===== src/rtl/sd_pkg.sv =====
// rtl/sd_pkg.sv - shared encodings and constants for the SD CMD-line blocks
`timescale 1ns/1ps

package sd_pkg;

    typedef enum logic [1:0] {
        RESP_NONE = 2'd0,
        RESP_R1   = 2'd1,
        RESP_R3   = 2'd2,
        RESP_R2   = 2'd3
    } resp_type_t;

    typedef enum logic [1:0] {
        ST_IDLE       = 2'd0,
        ST_WAIT_START = 2'd1,
        ST_RECEIVE    = 2'd2,
        ST_REPORT     = 2'd3
    } rx_state_t;

    // x^7 + x^3 + 1, with the x^7 term implicit
    localparam logic [6:0] CRC7_POLY = 7'h09;

    localparam int FRAME_LEN_SHORT = 48;
    localparam int FRAME_LEN_R2    = 136;

endpackage


===== src/rtl/sd_crc7.sv =====
// rtl/sd_crc7.sv - serial CRC7 (zero seed), one bit per enabled cycle, MSB first
`timescale 1ns/1ps

module sd_crc7
    import sd_pkg::*;
(
    input  logic       CLK,
    input  logic       RST_N,
    input  logic       clr,
    input  logic       en,
    input  logic       din,
    output logic [6:0] crc
);

    logic fb;

    assign fb = din ^ crc[6];

    always_ff @(posedge CLK or negedge RST_N) begin
        if (!RST_N) begin
            crc <= '0;
        end else if (clr) begin
            crc <= '0;
        end else if (en) begin
            crc <= {crc[5:0], 1'b0} ^ (fb ? CRC7_POLY : 7'h00);
        end
    end

endmodule


===== src/rtl/sd_cmd_resp_rx.sv =====
// rtl/sd_cmd_resp_rx.sv - SD CMD-line response receiver; SD_R2_LONG_EN enables 136-bit R2 frames
`timescale 1ns/1ps

module sd_cmd_resp_rx
    import sd_pkg::*;
#(
    parameter int NCR_MAX = 64,
    parameter int CNT_W   = 8
) (
    input  logic         CLK,
    input  logic         RST_N,
    input  logic         SAMPLE_EN,
    input  logic         CMD_IN,
    input  logic         START,
    input  logic [1:0]   RESP_TYPE,
    input  logic [5:0]   EXP_INDEX,
    output logic         BUSY,
    output logic         DONE,
    output logic [135:0] RESP,
    output logic         TIMEOUT,
    output logic         CRC_ERR,
    output logic         FRAME_ERR,
    output logic         INDEX_ERR
);

`ifdef SD_R2_LONG_EN
    localparam int RESP_W = FRAME_LEN_R2;
`else
    localparam int RESP_W = FRAME_LEN_SHORT;
`endif

    localparam logic [CNT_W-1:0] NCR_LAST   = CNT_W'(NCR_MAX - 1);
    localparam logic [CNT_W-1:0] SHORT_LAST = CNT_W'(FRAME_LEN_SHORT - 1);

    rx_state_t         state;
    resp_type_t        type_q;
    logic [5:0]        exp_idx_q;
    logic [RESP_W-1:0] resp_q;
    logic [RESP_W-1:0] resp_shift;
    logic [CNT_W-1:0]  bit_cnt;
    logic [CNT_W-1:0]  ncr_cnt;
    logic              busy_q;
    logic              done_q;
    logic              timeout_q;
    logic              crc_err_q;
    logic              frame_err_q;
    logic              index_err_q;

    logic              crc_clr;
    logic              crc_en;
    logic [6:0]        crc;
    logic              last_bit;
    logic              chk_frame;
    logic              chk_index;
    logic              chk_crc;

    assign resp_shift = {resp_q[RESP_W-2:0], CMD_IN};

    assign BUSY      = busy_q;
    assign DONE      = done_q;
    assign TIMEOUT   = timeout_q;
    assign CRC_ERR   = crc_err_q;
    assign FRAME_ERR = frame_err_q;
    assign INDEX_ERR = index_err_q;

`ifdef SD_R2_LONG_EN
    assign RESP     = resp_q;
    assign last_bit = (type_q == RESP_R2) ? (bit_cnt == CNT_W'(FRAME_LEN_R2 - 1))
                                          : (bit_cnt == SHORT_LAST);
`else
    assign RESP     = {88'd0, resp_q};
    assign last_bit = (bit_cnt == SHORT_LAST);
`endif

    // CRC covers frame bits [47:8] (short) or [127:8] (R2); bit_cnt is the number already received
    assign crc_clr = (state == ST_IDLE) && START;

    always_comb begin
        crc_en = 1'b0;
        if (SAMPLE_EN) begin
            case (state)
                ST_WAIT_START: crc_en = !CMD_IN && (type_q != RESP_R2);
                ST_RECEIVE: begin
                    if (type_q == RESP_R2)
                        crc_en = (bit_cnt >= CNT_W'(8)) && (bit_cnt <= CNT_W'(127));
                    else
                        crc_en = (bit_cnt <= CNT_W'(39));
                end
                default: crc_en = 1'b0;
            endcase
        end
    end

    sd_crc7 u_crc7 (
        .CLK   (CLK),
        .RST_N (RST_N),
        .clr   (crc_clr),
        .en    (crc_en),
        .din   (CMD_IN),
        .crc   (crc)
    );

    // Checks look at the frame as it will be after the end bit shifts in
    always_comb begin
        chk_frame = resp_shift[46] | ~resp_shift[0];
        chk_index = resp_shift[45:40] != ((type_q == RESP_R1) ? exp_idx_q : 6'h3F);
        chk_crc   = (type_q == RESP_R1) && (crc != resp_shift[7:1]);
`ifdef SD_R2_LONG_EN
        if (type_q == RESP_R2) begin
            chk_frame = resp_shift[134] | ~resp_shift[0];
            chk_index = resp_shift[133:128] != 6'h3F;
            chk_crc   = crc != resp_shift[7:1];
        end
`endif
    end

    always_ff @(posedge CLK or negedge RST_N) begin
        if (!RST_N) begin
            state       <= ST_IDLE;
            type_q      <= RESP_NONE;
            exp_idx_q   <= '0;
            resp_q      <= '0;
            bit_cnt     <= '0;
            ncr_cnt     <= '0;
            busy_q      <= 1'b0;
            done_q      <= 1'b0;
            timeout_q   <= 1'b0;
            crc_err_q   <= 1'b0;
            frame_err_q <= 1'b0;
            index_err_q <= 1'b0;
        end else begin
            done_q <= 1'b0;
            case (state)
                ST_IDLE: begin
                    if (START) begin
                        type_q      <= resp_type_t'(RESP_TYPE);
                        exp_idx_q   <= EXP_INDEX;
                        resp_q      <= '0;
                        bit_cnt     <= '0;
                        ncr_cnt     <= '0;
                        busy_q      <= 1'b1;
                        timeout_q   <= 1'b0;
                        crc_err_q   <= 1'b0;
                        frame_err_q <= 1'b0;
                        index_err_q <= 1'b0;
                        if (RESP_TYPE == RESP_NONE) begin
                            state  <= ST_REPORT;
                            done_q <= 1'b1;
`ifndef SD_R2_LONG_EN
                        end else if (RESP_TYPE == RESP_R2) begin
                            frame_err_q <= 1'b1;
                            state       <= ST_REPORT;
                            done_q      <= 1'b1;
`endif
                        end else begin
                            state <= ST_WAIT_START;
                        end
                    end
                end
                ST_WAIT_START: begin
                    if (SAMPLE_EN) begin
                        if (!CMD_IN) begin
                            resp_q  <= resp_shift;
                            bit_cnt <= CNT_W'(1);
                            state   <= ST_RECEIVE;
                        end else if (ncr_cnt == NCR_LAST) begin
                            timeout_q <= 1'b1;
                            state     <= ST_REPORT;
                            done_q    <= 1'b1;
                        end else begin
                            ncr_cnt <= ncr_cnt + 1'b1;
                        end
                    end
                end
                ST_RECEIVE: begin
                    if (SAMPLE_EN) begin
                        resp_q <= resp_shift;
                        if (bit_cnt != '1)
                            bit_cnt <= bit_cnt + 1'b1;
                        if (last_bit) begin
                            frame_err_q <= chk_frame;
                            index_err_q <= chk_index;
                            crc_err_q   <= chk_crc;
                            state       <= ST_REPORT;
                            done_q      <= 1'b1;
                        end
                    end
                end
                ST_REPORT: begin
                    busy_q <= 1'b0;
                    state  <= ST_IDLE;
                end
                default: state <= ST_IDLE;
            endcase
        end
    end

endmodule


===== config.mk =====
export PLATFORM = ihp-sg13g2
export DESIGN_NAME = sd_cmd_resp_rx
export DESIGN_NICKNAME = d
export VERILOG_FILES = /design/src/rtl/sd_pkg.sv /design/src/rtl/sd_crc7.sv /design/src/rtl/sd_cmd_resp_rx.sv
export SDC_FILE = /design/constraint.sdc
export NUM_CORES = 1
export LEC_CHECK = 0
export BUFFER_PORTS_ARGS = -buffer_cell sg13g2_buf_2
export CORE_MARGIN = 17
export CORE_UTILIZATION = 54
export CTS_BUF_LIST = sg13g2_buf_8
export CTS_CLUSTER_DIAMETER = 200
export DETAILED_ROUTE_END_ITERATION = 16
export GPL_TIMING_DRIVEN = 0
export PLACE_DENSITY = 0.84
export SLEW_MARGIN = 20
export SYNTH_ARGS = -nofsm -noshare
export SYNTH_HDL_FRONTEND = slang
export SYNTH_SLANG_ARGS = --single-unit

===== constraint.sdc =====
create_clock -name CLK -period 1.5 [get_ports CLK]
set_clock_uncertainty 0.05 [all_clocks]
set_input_delay 0.225 -clock CLK [delete_from_list [all_inputs] [get_ports CLK]]
set_output_delay 0.225 -clock CLK [all_outputs]
set_load 0.01 [all_outputs]

==> results of run 1 <==
[layout by cell type (no fill, tap or decap), types with 16 or more instances in the layout]
| master | netlist | layout |
|---|---|---|
| mux2_1 | 16 | 16 |
| dfrbpq_1 | 87 | 86 |
| buf_8 | 1 | 20 |
| a21oi_1 | 21 | 21 |
| inv_1 | 11 | 20 |
| nand2_1 | 119 | 118 |
| buf_1 | 97 | 125 |
| buf_2 | 12 | 82 |
| o21ai_1 | 75 | 75 |
| tielo | 1 | 88 |
[flip-flops by register name, summed over array words and instances (netlist names)]
name and cells:
bit_cnt 8, exp_idx_q 6, resp_q 48, FRAME_ERR 1, DONE 1, INDEX_ERR 1, state 2, ncr_cnt 8
TIMEOUT 1, u_crc7.crc 7, CRC_ERR 1, BUSY 1, type_q 2
[timing repair]
item,CTS,global route
endpoints found under the setup margin,42,33
hold buffers,0,0
gates resized for setup,12,14
hold endpoints to repair,0,0
pin swaps,1,0
setup buffers,3,1
[metrics by stage]
stage | std cells | power, mW | TNS (ns) | utilization, % | hold slack [ns]
final | 767 | 7.295 | 0 | 69.44 | 0.1082
after global routing | 767 | 7.615 | 0 | 69.44 | 0.09891
after CTS | 766 | 7.164 | 0 | 68.92 | 0.09921
after detailed placement | 737 | 5.660 | -6.370 | 65.60 | 0.2379
after global placement | 700 | 5.422 | -3.943 | 63.81 | 0.2304
after floorplan | 634 | 5.038 | 0 | - | 0.2204
[synth_stat cells (all sizes together)]
| master | n |
|---|---|
| nor4 | 10 |
| mux2 | 16 |
| nand2b | 7 |
| nor2b | 7 |
| a22oi | 3 |
| or2 | 4 |
| buf | 113 |
| nor3 | 6 |
| inv | 11 |
| a21o | 4 |
| and2 | 12 |
| dfrbpq | 87 |
| nand4 | 3 |
| nand3 | 12 |
| and3 | 1 |
| o21ai | 75 |
| a21oi | 21 |
| xnor2 | 4 |
| xor2 | 9 |
| nand3b | 4 |
| and4 | 4 |
| or4 | 1 |
| tielo | 1 |
| nand2 | 119 |
| nor2 | 13 |
[power by group through the flow]
| stage | clock, mW | sequential [mW] | combinational [mW] |
|---|---|---|---|
| floorplan | 0 | 3.79 | 1.25 |
| global placement | 0 | 3.82 | 1.60 |
| detailed placement | 0 | 3.83 | 1.83 |
| CTS | 1.46 | 3.80 | 1.90 |
| global route | 1.54 | 3.84 | 2.23 |
| finish | 1.44 | 3.81 | 2.04 |
[layout make-up]
type                    count  area (µm²)  share of cell area, %
flip-flops and latches     87        4264                  40.99
multi-input cells         335        3123                  30.02
repair buffers            107       987.0                  9.489
plain buffers             113       880.0                  8.460
tie cells                  88       638.7                  6.140
clock buffers              17       401.0                  3.855
inverters                  11       59.88                 0.5756
clock inverters             9       48.99                 0.4710
[per-layer routing]
| metal | up-vias | part of all wire, % |
|---|---|---|
| Metal2 | 1855 | 53 |
| Metal1 | 2153 | - |
| Metal4 | 0 | 3.5 |
| Metal5 | - | 0 |
| Metal3 | 124 | 43 |
[critical path, delay by kind of cell (launching register included)]
| family | cells | cell delay [ns] |
|---|---|---|
| DFF | 1 | 0.19 |
| AOI/OAI and AO/OA | 2 | 0.18 |
| buffers and inverters | 7 | 0.76 |
| muxes | 1 | 0.15 |
[how the worst min path moves through the flow]
stage	startpoint	to	cells past startpoint
2_1_floorplan	ncr_cnt[2]	ncr_cnt[2]	2
3_3_place_gp	TIMEOUT	TIMEOUT	2
3_5_place_dp	resp_q[28]	resp_q[28]	2
4_1_cts	EXP_INDEX[4]	exp_idx_q[4]	3
6_report	EXP_INDEX[4]	exp_idx_q[4]	3
5_1_grt	EXP_INDEX[4]	exp_idx_q[4]	3
[kinds of logic after synthesis]
logic type      synth area share (%)
buf+inv                        11.29
compound gates                 11.46
other cells                  0.08715
simple gates                   20.24
xor+xnor                       2.266
mux                            3.486
flops                          51.18
==> run summary, run 1 <==
The boundary pin count came out at 155. For flop-to-flop paths, the worst setup slack is 0.07 ns. Per report_power, the clock group accounts for 19.8% of the total.

The maximum count of clock buffers along a single path is 2. In the routed layout, each cell is associated on average with a via count of 5.387. The count of yosys warnings during synthesis came out at 1. The first-pass GRT wire length came out at about 28000 µm. The number of antenna violations at the first check in global routing is 0. The final worst-path cycle share came out at 95.34%. The delay of the slowest critical-path stage came out at 0.19 ns. The routed length per placed instance came out at 23.77 µm. In the post-route analysis, the smallest setup slack over all paths is 0.06992 ns. For the pin with the worst max-slew slack, the measured transition is roughly 0.27 ns. Global routing consumed, on the Metal2 layer, 25.53% of the routing resources. The number of detailed-route iterations in the first pass came out at 4. The worst-skew pair later-pin latency came out at 0.23 ns. The length of routed wiring on Metal2 is a little under 10000 µm. The starting density of the core came out at between 50% and 60%. Cells with a size suffix above 1 make up 15.38% of the layout. The number of antenna-violating nets in the routed design is 0.

Ranked by total cell area, the synthesized netlist is headed by dfrbpq_1 51%, nand2_1 10%, buf_1 8.5%, o21ai_1 8.2%, mux2_1 3.5%. After detailed placement, the total cell area comes to slightly below 10000 µm². The count of buffers added on input and output ports is 66. The standard cell core area is 14980 µm². The number of clock sinks seen by CTS is 87. For this design the ratio of total power to cell area is 701.3 nW/µm².

Counting distinct cell types in the post-synthesis netlist gives 30. A synthesized cell averages 15.23 µm². The worst-case headroom to the max-slew limit is about nine tenths. The layout overhead on the synthesized area came out at 24.90%. Detailed placement ended at an HPWL of 14470 µm. The synthesized netlist cell count is 547. STA classifies the critical path startpoint as a flip-flop.

The number of max-slew violations in the final report is 0. The number of buffers created by CTS is 17. Traced cell by cell, the critical path runs through buf_8 -> mux2_1 -> a22oi_1 -> buf_2 -> buf_4 -> buf_2 -> buf_4 -> buf_2 -> buf_4 -> o21ai_1. The Metal4 global-route usage is 0%.

The number of standard-cell rows in the floorplan came out at 32. The end point of the critical path is resp_q[29]. Metal2 is the most crowded layer. For this run, the top clock speed supported by timing is 699.3 MHz. The final routed DRC violation total is 0. The routed wire length on Metal4 is approximately 630 µm. The length in cells of the worst reg-to-reg path is 10. Wire segments on Metal3 add up to slightly below 8000 µm in the final route. The worst setup path is of the flip-flop to flip-flop kind.

The remaining global-route overflow came out at 0. The count of fill cells added during filler insertion came out at 705. The area share of the largest cell type after synthesis came out at 51.18%. The sum of routed wire length over all layers came out at 18230 µm.

The total net switching power came out at ~2 mW. The slowest stage of the critical path is the dfrbpq_1 cell. The critical path startpoint is state[1].

The global-route track usage on Metal3 is 15.18%. The flip-flop and latch count after synthesis is 87. The design internal power came out at about 5.3 mW. The worst voltage drop across the vdd grid came out at 13670 µV. The clock tree root driver cell is buf_8. The die area came out at ~25000 µm². The max capacitance violation total is 0. Clock-pin slew was measured on the worst setup and hold paths at 0.03 ns. The final weighted congestion of routability-driven global placement came out at a little under 0.6. Of the total power, combinational logic draws 28.0%. The data required time of the worst path came out at about 1.6 ns.

The via count of the first global-routing pass is 4053. The number of max-fanout violations in the final report is 1. The diode insertion count for antenna repair came out at 0. The total standard cell area after synthesis came out at 8328 µm². The height of the die is 158.2 µm. The number of levels the H-tree was split into is 4.

The total leakage power is about 350 nW. The type of element capturing the critical path is a flip-flop. The run finished, with violations left. The reg-to-reg critical path startpoint is state[1]. Across every metal layer, demand over resource in global routing totals 9.890%. The post-synthesis cell type with the largest combined area is dfrbpq_1.

The detailed router placed 4132 vias in this run. The width of the die is ~160 µm. The total number of tap cells is 0. The CTS tree is built. Entering global routing, the biggest net connects 17 pins. The part of the total power dissipated in sequential elements came out at 52.2%. The min-delay analysis places its worst path in the category input pin to flip-flop.

The switching share of total power is 27.13%. The setup-violating endpoint count in the final report came out at 0. The final-stage net count is 773. The checks that failed: max-fanout violations. The data arrival time of the worst path is 1.49 ns. The cell area after layout came out at between 10000 and 15000 µm². The total count of hold-check failures in the final report is 0. The post-placement worst setup slack came out at -0.2627 ns.

The peak fanout along the critical path is 8. Setup repair after global routing left no endpoint under its margin. The sequential cell area fraction in the yosys report is roughly half. The number of DRC markers in iteration 0 came out at 271.

The time the final worst path needs with I/O delays and setup came out at 1.430 ns. In this run the critical register-to-register path is captured at resp_q[29].
(Power assumes the default switching activity.)
==> inputs of run 2 (changes only) <==
clock period = 1.6 ns   (was 1.5 ns; I/O delays follow)
==> run 2 against run 1 <==
Compared with the run above: the run still ends with max-fanout violations unresolved; final cell count up 1.3%; die area unchanged; global-route usage barely moved; non-clock buffer count up 10; first-iteration DRC count shrank 9.2%; largest power group unchanged.
==> run summary, run 2 (same netlist as run 1, synthesis figures left out) <==
The kind of path behind the tightest hold check is input pin to flip-flop. The data arrival time of the worst path is 1.58 ns (+0.09 ns). The number of DRC markers in iteration 0 came to 246 (-9.2%).

The final worst-path cycle share came out at 94.89% (-0.45 points). The number of levels the H-tree was split into was 4 (unchanged). Leaving out fill and tap cells, the most frequent cell in the layout is buf_1. The number of buffer cells added on primary ports came out at 66 (unchanged).

The final weighted congestion of routability-driven global placement is 0.5948 (unchanged). The width of the die was 158.2 µm (unchanged). The data required time of the worst path came out at 1.66 ns (+0.10 ns). The number of flip-flops in the largest register was 48 (unchanged). The flow ran to the end, but the final reports show violations. The setup-violating endpoint count in the final report is 0 (unchanged).

The combined flip-flop and latch cell area came out at 4262 µm² (about the same). The largest register by flop count is resp_q. The final cell count without fillers is 777 (+1.3%). The number of placed cells counting well taps is 737 (unchanged). TritonCTS built the clock tree.

The diode insertion count for antenna repair is 0 (unchanged). The overall global routing resource usage came out at 9.858% (-0.032 points). The proportion of layout cells with a drive suffix above 1 came out at 14.93% (-0.46 points). The number of max-slew violations in the final report was 0 (unchanged).

The summed negative setup slack over all endpoints is 0 ns (unchanged). The maximum count of clock buffers along a single path is 2 (unchanged). The worst-case headroom to the max-slew limit is 88.89% (-0.42 points). The combined area of the multi-input logic cells is 3123 µm² (unchanged). The average via count per standard cell came to 5.347 (-0.74%). The post-placement worst setup slack came out at -0.1627 ns (+0.1000 ns). The starting density of the core is 55.60% (unchanged). The height of the die is 158.2 µm (unchanged).

The final routed DRC violation total came out at 0 (unchanged). The final-stage net count is 783 (+1.3%). The number of clock sinks seen by CTS is 87 (unchanged).

The via count of the first global-routing pass is 4053 (unchanged). From synthesis to final layout, the design area changed by 25.05%. The clock tree root driver cell is buf_8.

The total number of tap cells is 0 (unchanged). The total count of hold-check failures in the final report came out at 0 (unchanged). The standard cell core area came to 14980 µm² (unchanged). The number of detailed-route iterations in the first pass was 4 (unchanged). The number of antenna-violating nets in the routed design is 0 (unchanged).

Traced cell by cell, the critical path runs through buf_8 -> buf_2 -> buf_1 -> nand2b_1 -> nor2_2 -> buf_2 -> buf_2 -> mux2_1. In the final layout, the registers with the most flip-flops are resp_q x48, bit_cnt x8, ncr_cnt x8. The actual slew at the worst max-slew pin is 0.2787 ns (+0.01048 ns). The first-pass GRT wire length is 27900 µm (-0.39%). The delay of the slowest critical-path stage came to 0.20 ns (about the same).

The top cell types in the final layout, fill and taps aside, are 136 x buf_1, 118 x nand2_1, 88 x buf_2, 88 x tielo, 87 x dfrbpq_1. The slowest cell on the critical path is mux2_1. The clock transition at the register clock pins on the worst setup and hold paths after CTS is 0.03 ns (about the same). The power per unit of standard cell area came out at 655.9 nW/µm² (-6.5%). The via count was 4155 (+0.56%).

The critical path is of the flip-flop to flip-flop type. The peak fanout along the critical path came out at 8 (unchanged). The time the final worst path needs with I/O delays and setup is 1.518 ns (+0.08809 ns). The routed length per placed instance is 23.60 µm (-0.72%). The sum of routed wire length over all layers came out at 18340 µm (+0.57%). The final reports fail on max-fanout violations. The worst voltage drop across the vdd grid came out at 12760 µV (-6.7%).

The cell occurring most often along the worst timing path is buf_2. The boundary pin count came to 155 (unchanged). The remaining global-route overflow was 0 (unchanged).

The kind of start point of the critical path is a flip-flop. The estimated wirelength of the detail-placed design came out at 14470 µm (unchanged). The number of max-fanout violations in the final report is 1 (unchanged). The pin count of the biggest net entering global routing is 17 (unchanged). The upper clock frequency limit came out at 658.7 MHz (-5.8%). The number of antenna violations at the first check in global routing is 0 (unchanged). The max capacitance violation total is 0 (unchanged).

The number of buffers created by CTS was 17 (unchanged). The die area is 25020 µm² (unchanged). The count of fill cells added during filler insertion is 702 (-0.43%). The total leakage power is 348.2 nW (-0.21%). The type of element capturing the critical path is a flip-flop. The final setup slack of the worst path is 0.08182 ns (+0.01191 ns).

The worst-skew pair later-pin latency is 0.23 ns (about the same). The end-of-flow core utilization came to 69.53% (+0.085 points). The sum of internal, switching and leakage power is 6.831 mW (-6.4%). The number of standard-cell rows in the floorplan came out at 32 (unchanged).
## run 2: worst max-delay path, delay by kind of cell, from the launching register on
family	cells	cell delay, ns
buffers and inverters	5	0.65
DFF	1	0.18
and+or+nand+nor	2	0.32
muxes	1	0.20
## run 2: per-layer routing
metal | global-route usage (%) | routed length [µm]
Metal5 | 0 | 0
Metal4 | 0 | 538
Metal3 | 14.98 | 7961
Metal2 | 25.64 | 9836
## run 2: area by class of cell
cell class                 instances  area share [%]
buffer                           113           8.449
clock buffer                      17           3.850
inverter                          11          0.5749
sequential                        87           40.92
timing repair buffer             117           9.617
tie                               88           6.132
clock inverter                     9          0.4704
multi-input combinational        335           29.98
## run 2: metrics by stage
stage / instance area [µm²] / hold WS [ns]
floorplan: 8960 / 0.2204
global placement: 9558 / 0.2304
detailed placement: 9827 / 0.2379
CTS: 10290 / 0.1142
global route: 10410 / 0.1071
finish: 10410 / 0.1213
## run 2: worst paths after layout
check | start | to | slack, ns | depth (start not counted)
worst max-delay path | state[1] | type_q[0] | 0.08 | 8
worst min-delay path | EXP_INDEX[4] | exp_idx_q[4] | 0.12 | 3
worst max register to register | state[1] | type_q[0] | 0.08 | 8
worst min register to register | CRC_ERR | CRC_ERR | 0.25 | 2
max in group asynchronous | RST_N | resp_q[3] | 0.65 | 4
min in group asynchronous | RST_N | resp_q[37] | 0.36 | 2
## run 2: what timing repair did
| action | 4_1_cts | 5_1_grt |
|---|---|---|
| resized for setup | 6 | 9 |
| setup buffers | 1 | 13 |
| hold endpoints to repair | 0 | 0 |
| setup endpoints to repair | 29 | 36 |
| hold buffers | 0 | 0 |
## run 2: power by group
group | switching (mW) | internal (mW) | total, mW
logic | 1.12 | 0.790 | 1.91
registers | 0.195 | 3.37 | 3.57
clock network | 0.566 | 0.790 | 1.36
==> inputs of run 3 (changes only) <==
CORE_UTILIZATION = 53   (was 54)
CTS_BUF_LIST = default   (was sg13g2_buf_8)
PLACE_DENSITY = 0.83   (was 0.84)
==> run 3 against run 2 <==
Compared with the run above: the run still ends with max-fanout violations unresolved; register-to-register slack improved by 0.02 ns; clock power barely moved; sequential share of layout area rose by 0.27 points; wire length fell by 0.43%; global-route usage fell by 0.16 points; cell area fell by 0.66%; combinational power fell by 5%; critical path depth rose by 1; critical path type unchanged; critical endpoint is now resp_q[16]; largest power group unchanged; highest routed layer is now Metal5.
==> run summary, run 3 (same netlist as run 1, synthesis figures left out) <==
The run finished, with violations left. The checks that failed: max-fanout violations. The tree is rooted in a buf_4.

The sum of routed wire length over all layers was 18260 µm (-0.43%). The maximum count of clock buffers along a single path came to 2 (unchanged). The clock transition at the register clock pins on the worst setup and hold paths after CTS came out at 0.04 ns (about the same). The number of DRC markers in iteration 0 came to 280 (+14%). The width of the die is 159.4 µm (+0.74%). The via count of the first global-routing pass is 4161 (+2.7%). The data arrival time of the worst path came out at 1.65 ns (+0.07 ns).

The proportion of layout cells with a drive suffix above 1 came to 14.99% (+0.064 points). The number of buffers created by CTS was 17 (unchanged). The number of flip-flops in the largest register is 48 (unchanged). The worst register-to-register path ends at resp_q[16].

The min-delay analysis places its worst path in the category input pin to flip-flop. The kind of start point of the critical path is a flip-flop. The part of the total power dissipated in sequential elements came out at 53.1% (+0.9 points). The clock share of power came out at 19.9% (about the same).

The design internal power came out at 4.888 mW (-1.3%). The number of max-slew violations in the final report is 0 (unchanged). The switching share of total power is 27.21% (-0.29 points).

The number of buffer cells added on primary ports came out at 66 (unchanged). By startpoint and endpoint, the worst setup path is classified as flip-flop to flip-flop. The die area came to 25390 µm² (+1.5%). The overall global routing resource usage was 9.701% (-0.16 points). The total leakage power came out at 358.9 nW (+3.1%). The starting density of the core is 55.17% (-0.43 points). The peak fanout along the critical path was 8 (unchanged).

The time the final worst path needs with I/O delays and setup is 1.501 ns (-0.01707 ns). The routed length per placed instance came out at 23.80 µm (+0.87%). The via count came out at 4155 (unchanged). The number of standard-cell rows in the floorplan came to 32 (unchanged).

The diode insertion count for antenna repair is 0 (unchanged). In the final layout, the registers with the most flip-flops are resp_q x48, bit_cnt x8, ncr_cnt x8. The worst-skew pair later-pin latency is 0.33 ns (+0.10 ns). The remaining global-route overflow is 0 (unchanged). The standard cell core area came to 15100 µm² (+0.78%).

The total count of hold-check failures in the final report is 0 (unchanged). The final worst-path cycle share came to 93.82% (-1.1 points). The height of the die came out at 159.4 µm (+0.74%).

The minimum hold slack came out at 0.04895 ns (-0.07235 ns). The summed negative setup slack over all endpoints was 0 ns (unchanged). The number of antenna violations at the first check in global routing came out at 0 (unchanged). The boundary pin count came out at 155 (unchanged). The number of max-fanout violations in the final report came out at 1 (unchanged).

The estimated wirelength of the detail-placed design was 14410 µm (-0.40%). The worst-case register-to-register setup slack is 0.1 ns (+0.02 ns). The worst hold path depth is 2 (-1). The CTS tree is built. The final weighted congestion of routability-driven global placement came out at 0.5965 (+0.29%).

The number of clock sinks seen by CTS is 87 (unchanged). The max capacitance violation total came out at 0 (unchanged). The total net switching power is 1.827 mW (-2.7%). The final routed DRC violation total came out at 0 (unchanged). The average via count per standard cell is 5.417 (+1.3%).

The library cell used most frequently in the layout, excluding fill and tap cells, is buf_1. The worst-case headroom to the max-slew limit is 88.62% (-0.27 points). The pin count of the biggest net entering global routing is 17 (unchanged). The register with the most flip-flops in the final layout is resp_q. The number of levels the H-tree was split into came out at 4 (unchanged).

The first-pass GRT wire length came out at 28480 µm (+2.1%). From synthesis to final layout, the design area changed by 24.23%. The worst hold path begins at EXP_INDEX[3].

The number of antenna-violating nets in the routed design is 0 (unchanged). The combinational share of power was 27.0% (-0.9 points). The setup-violating endpoint count in the final report was 0 (unchanged). The actual slew at the worst max-slew pin came out at 0.2854 ns (+0.006733 ns). The length in cells of the worst reg-to-reg path was 9 (+1). Leaving out fill and tap cells, the most frequent cells in the layout are 125 x buf_1, 119 x nand2_1, 88 x buf_2, 88 x tielo, 87 x dfrbpq_1. The final-stage net count came out at 773 (-1.3%). The number of detailed-route iterations in the first pass came out at 4 (unchanged). The worst voltage drop across the vdd grid is 13760 µV (+7.9%).

The upper clock frequency limit came out at 666.2 MHz (+1.1%). The data required time of the worst path is 1.75 ns (+0.09 ns). The worst setup path is captured at a flip-flop.

The end-of-flow core utilization came out at 68.53% (-0.99 points). In this run the critical register-to-register path is launched from state[0]. The power per unit of standard cell area was 649.0 nW/µm² (-1.0%). The hold-critical path endpoint is exp_idx_q[3].

The total number of tap cells is 0 (unchanged).
-- run 3: cell count changes in the layout (fill, tap and decap cells not counted), sizes merged --
cell	before	now
buf	247	235
dlygate4sd3	0	2
-- run 3: how the worst max path moves through the flow --
stage	from	to	slack, ns	cells past startpoint
floorplan	bit_cnt[3]	bit_cnt[1]	0.44	7
global placement	RST_N	ncr_cnt[6]	0.02	1
detailed placement	START	resp_q[16]	-0.14	10
CTS	state[0]	resp_q[16]	0.005	10
global route	state[0]	resp_q[13]	-0.03	9
finish	state[0]	resp_q[16]	0.1	9
-- run 3: what timing repair did --
action,4_1_cts,5_1_grt
endpoints found under the setup margin,32,32
pin swaps,1,0
hold buffers,1,1
gates resized for setup,5,8
endpoints found under the hold margin,1,1
cloned,0,0
setup buffers,1,3
-- run 3: power groups by stage --
stage,sequential [mW],combinational [mW],clock (mW)
finish,3.57,1.82,1.33
CTS,3.56,1.73,1.35
floorplan,3.55,1.17,0
global route,3.59,1.99,1.44
detailed placement,3.59,1.70,0
global placement,3.58,1.50,0
-- run 3: layout make-up --
class	count	area (µm²)
fillers	718	4750
flip-flops and latches	87	4262
multi-input cells	335	3124
repair buffers	107	939.9
plain buffers	113	880.0
tie cells	88	638.7
clock buffers	17	391.9
inverters	11	59.88
clock inverters	9	48.99
-- run 3: layer usage --
metal / global-route usage (%) / up-vias / wire length [µm]
Metal1: - / 2146 / -
Metal2: 24.61 / 1869 / 9232
Metal4: 0.01782 / 5 / 659
Metal3: 15.30 / 135 / 8335
Metal5: 0 / - / 29
-- run 3: critical path, stage by stage, from the launching register on --
cell and delay (ns):
dfrbpq_1 0.20, inv_1 0.11, nand2_1 0.25, nand2_1 0.12, buf_2 0.11, buf_2 0.12, buf_2 0.11, buf_2 0.12
nand2_1 0.07, o21ai_1 0.10
-- run 3: through the flow --
stage	total power, mW	area, µm²	setup slack (ns)	cells
2_1_floorplan	4.723	8960	0.4447	634
3_3_place_gp	5.081	9558	0.02056	700
3_5_place_dp	5.291	9812	-0.1375	735
4_1_cts	6.646	10290	0.005059	763
5_1_grt	7.025	10350	-0.03048	767
6_report	6.715	10350	0.09889	767
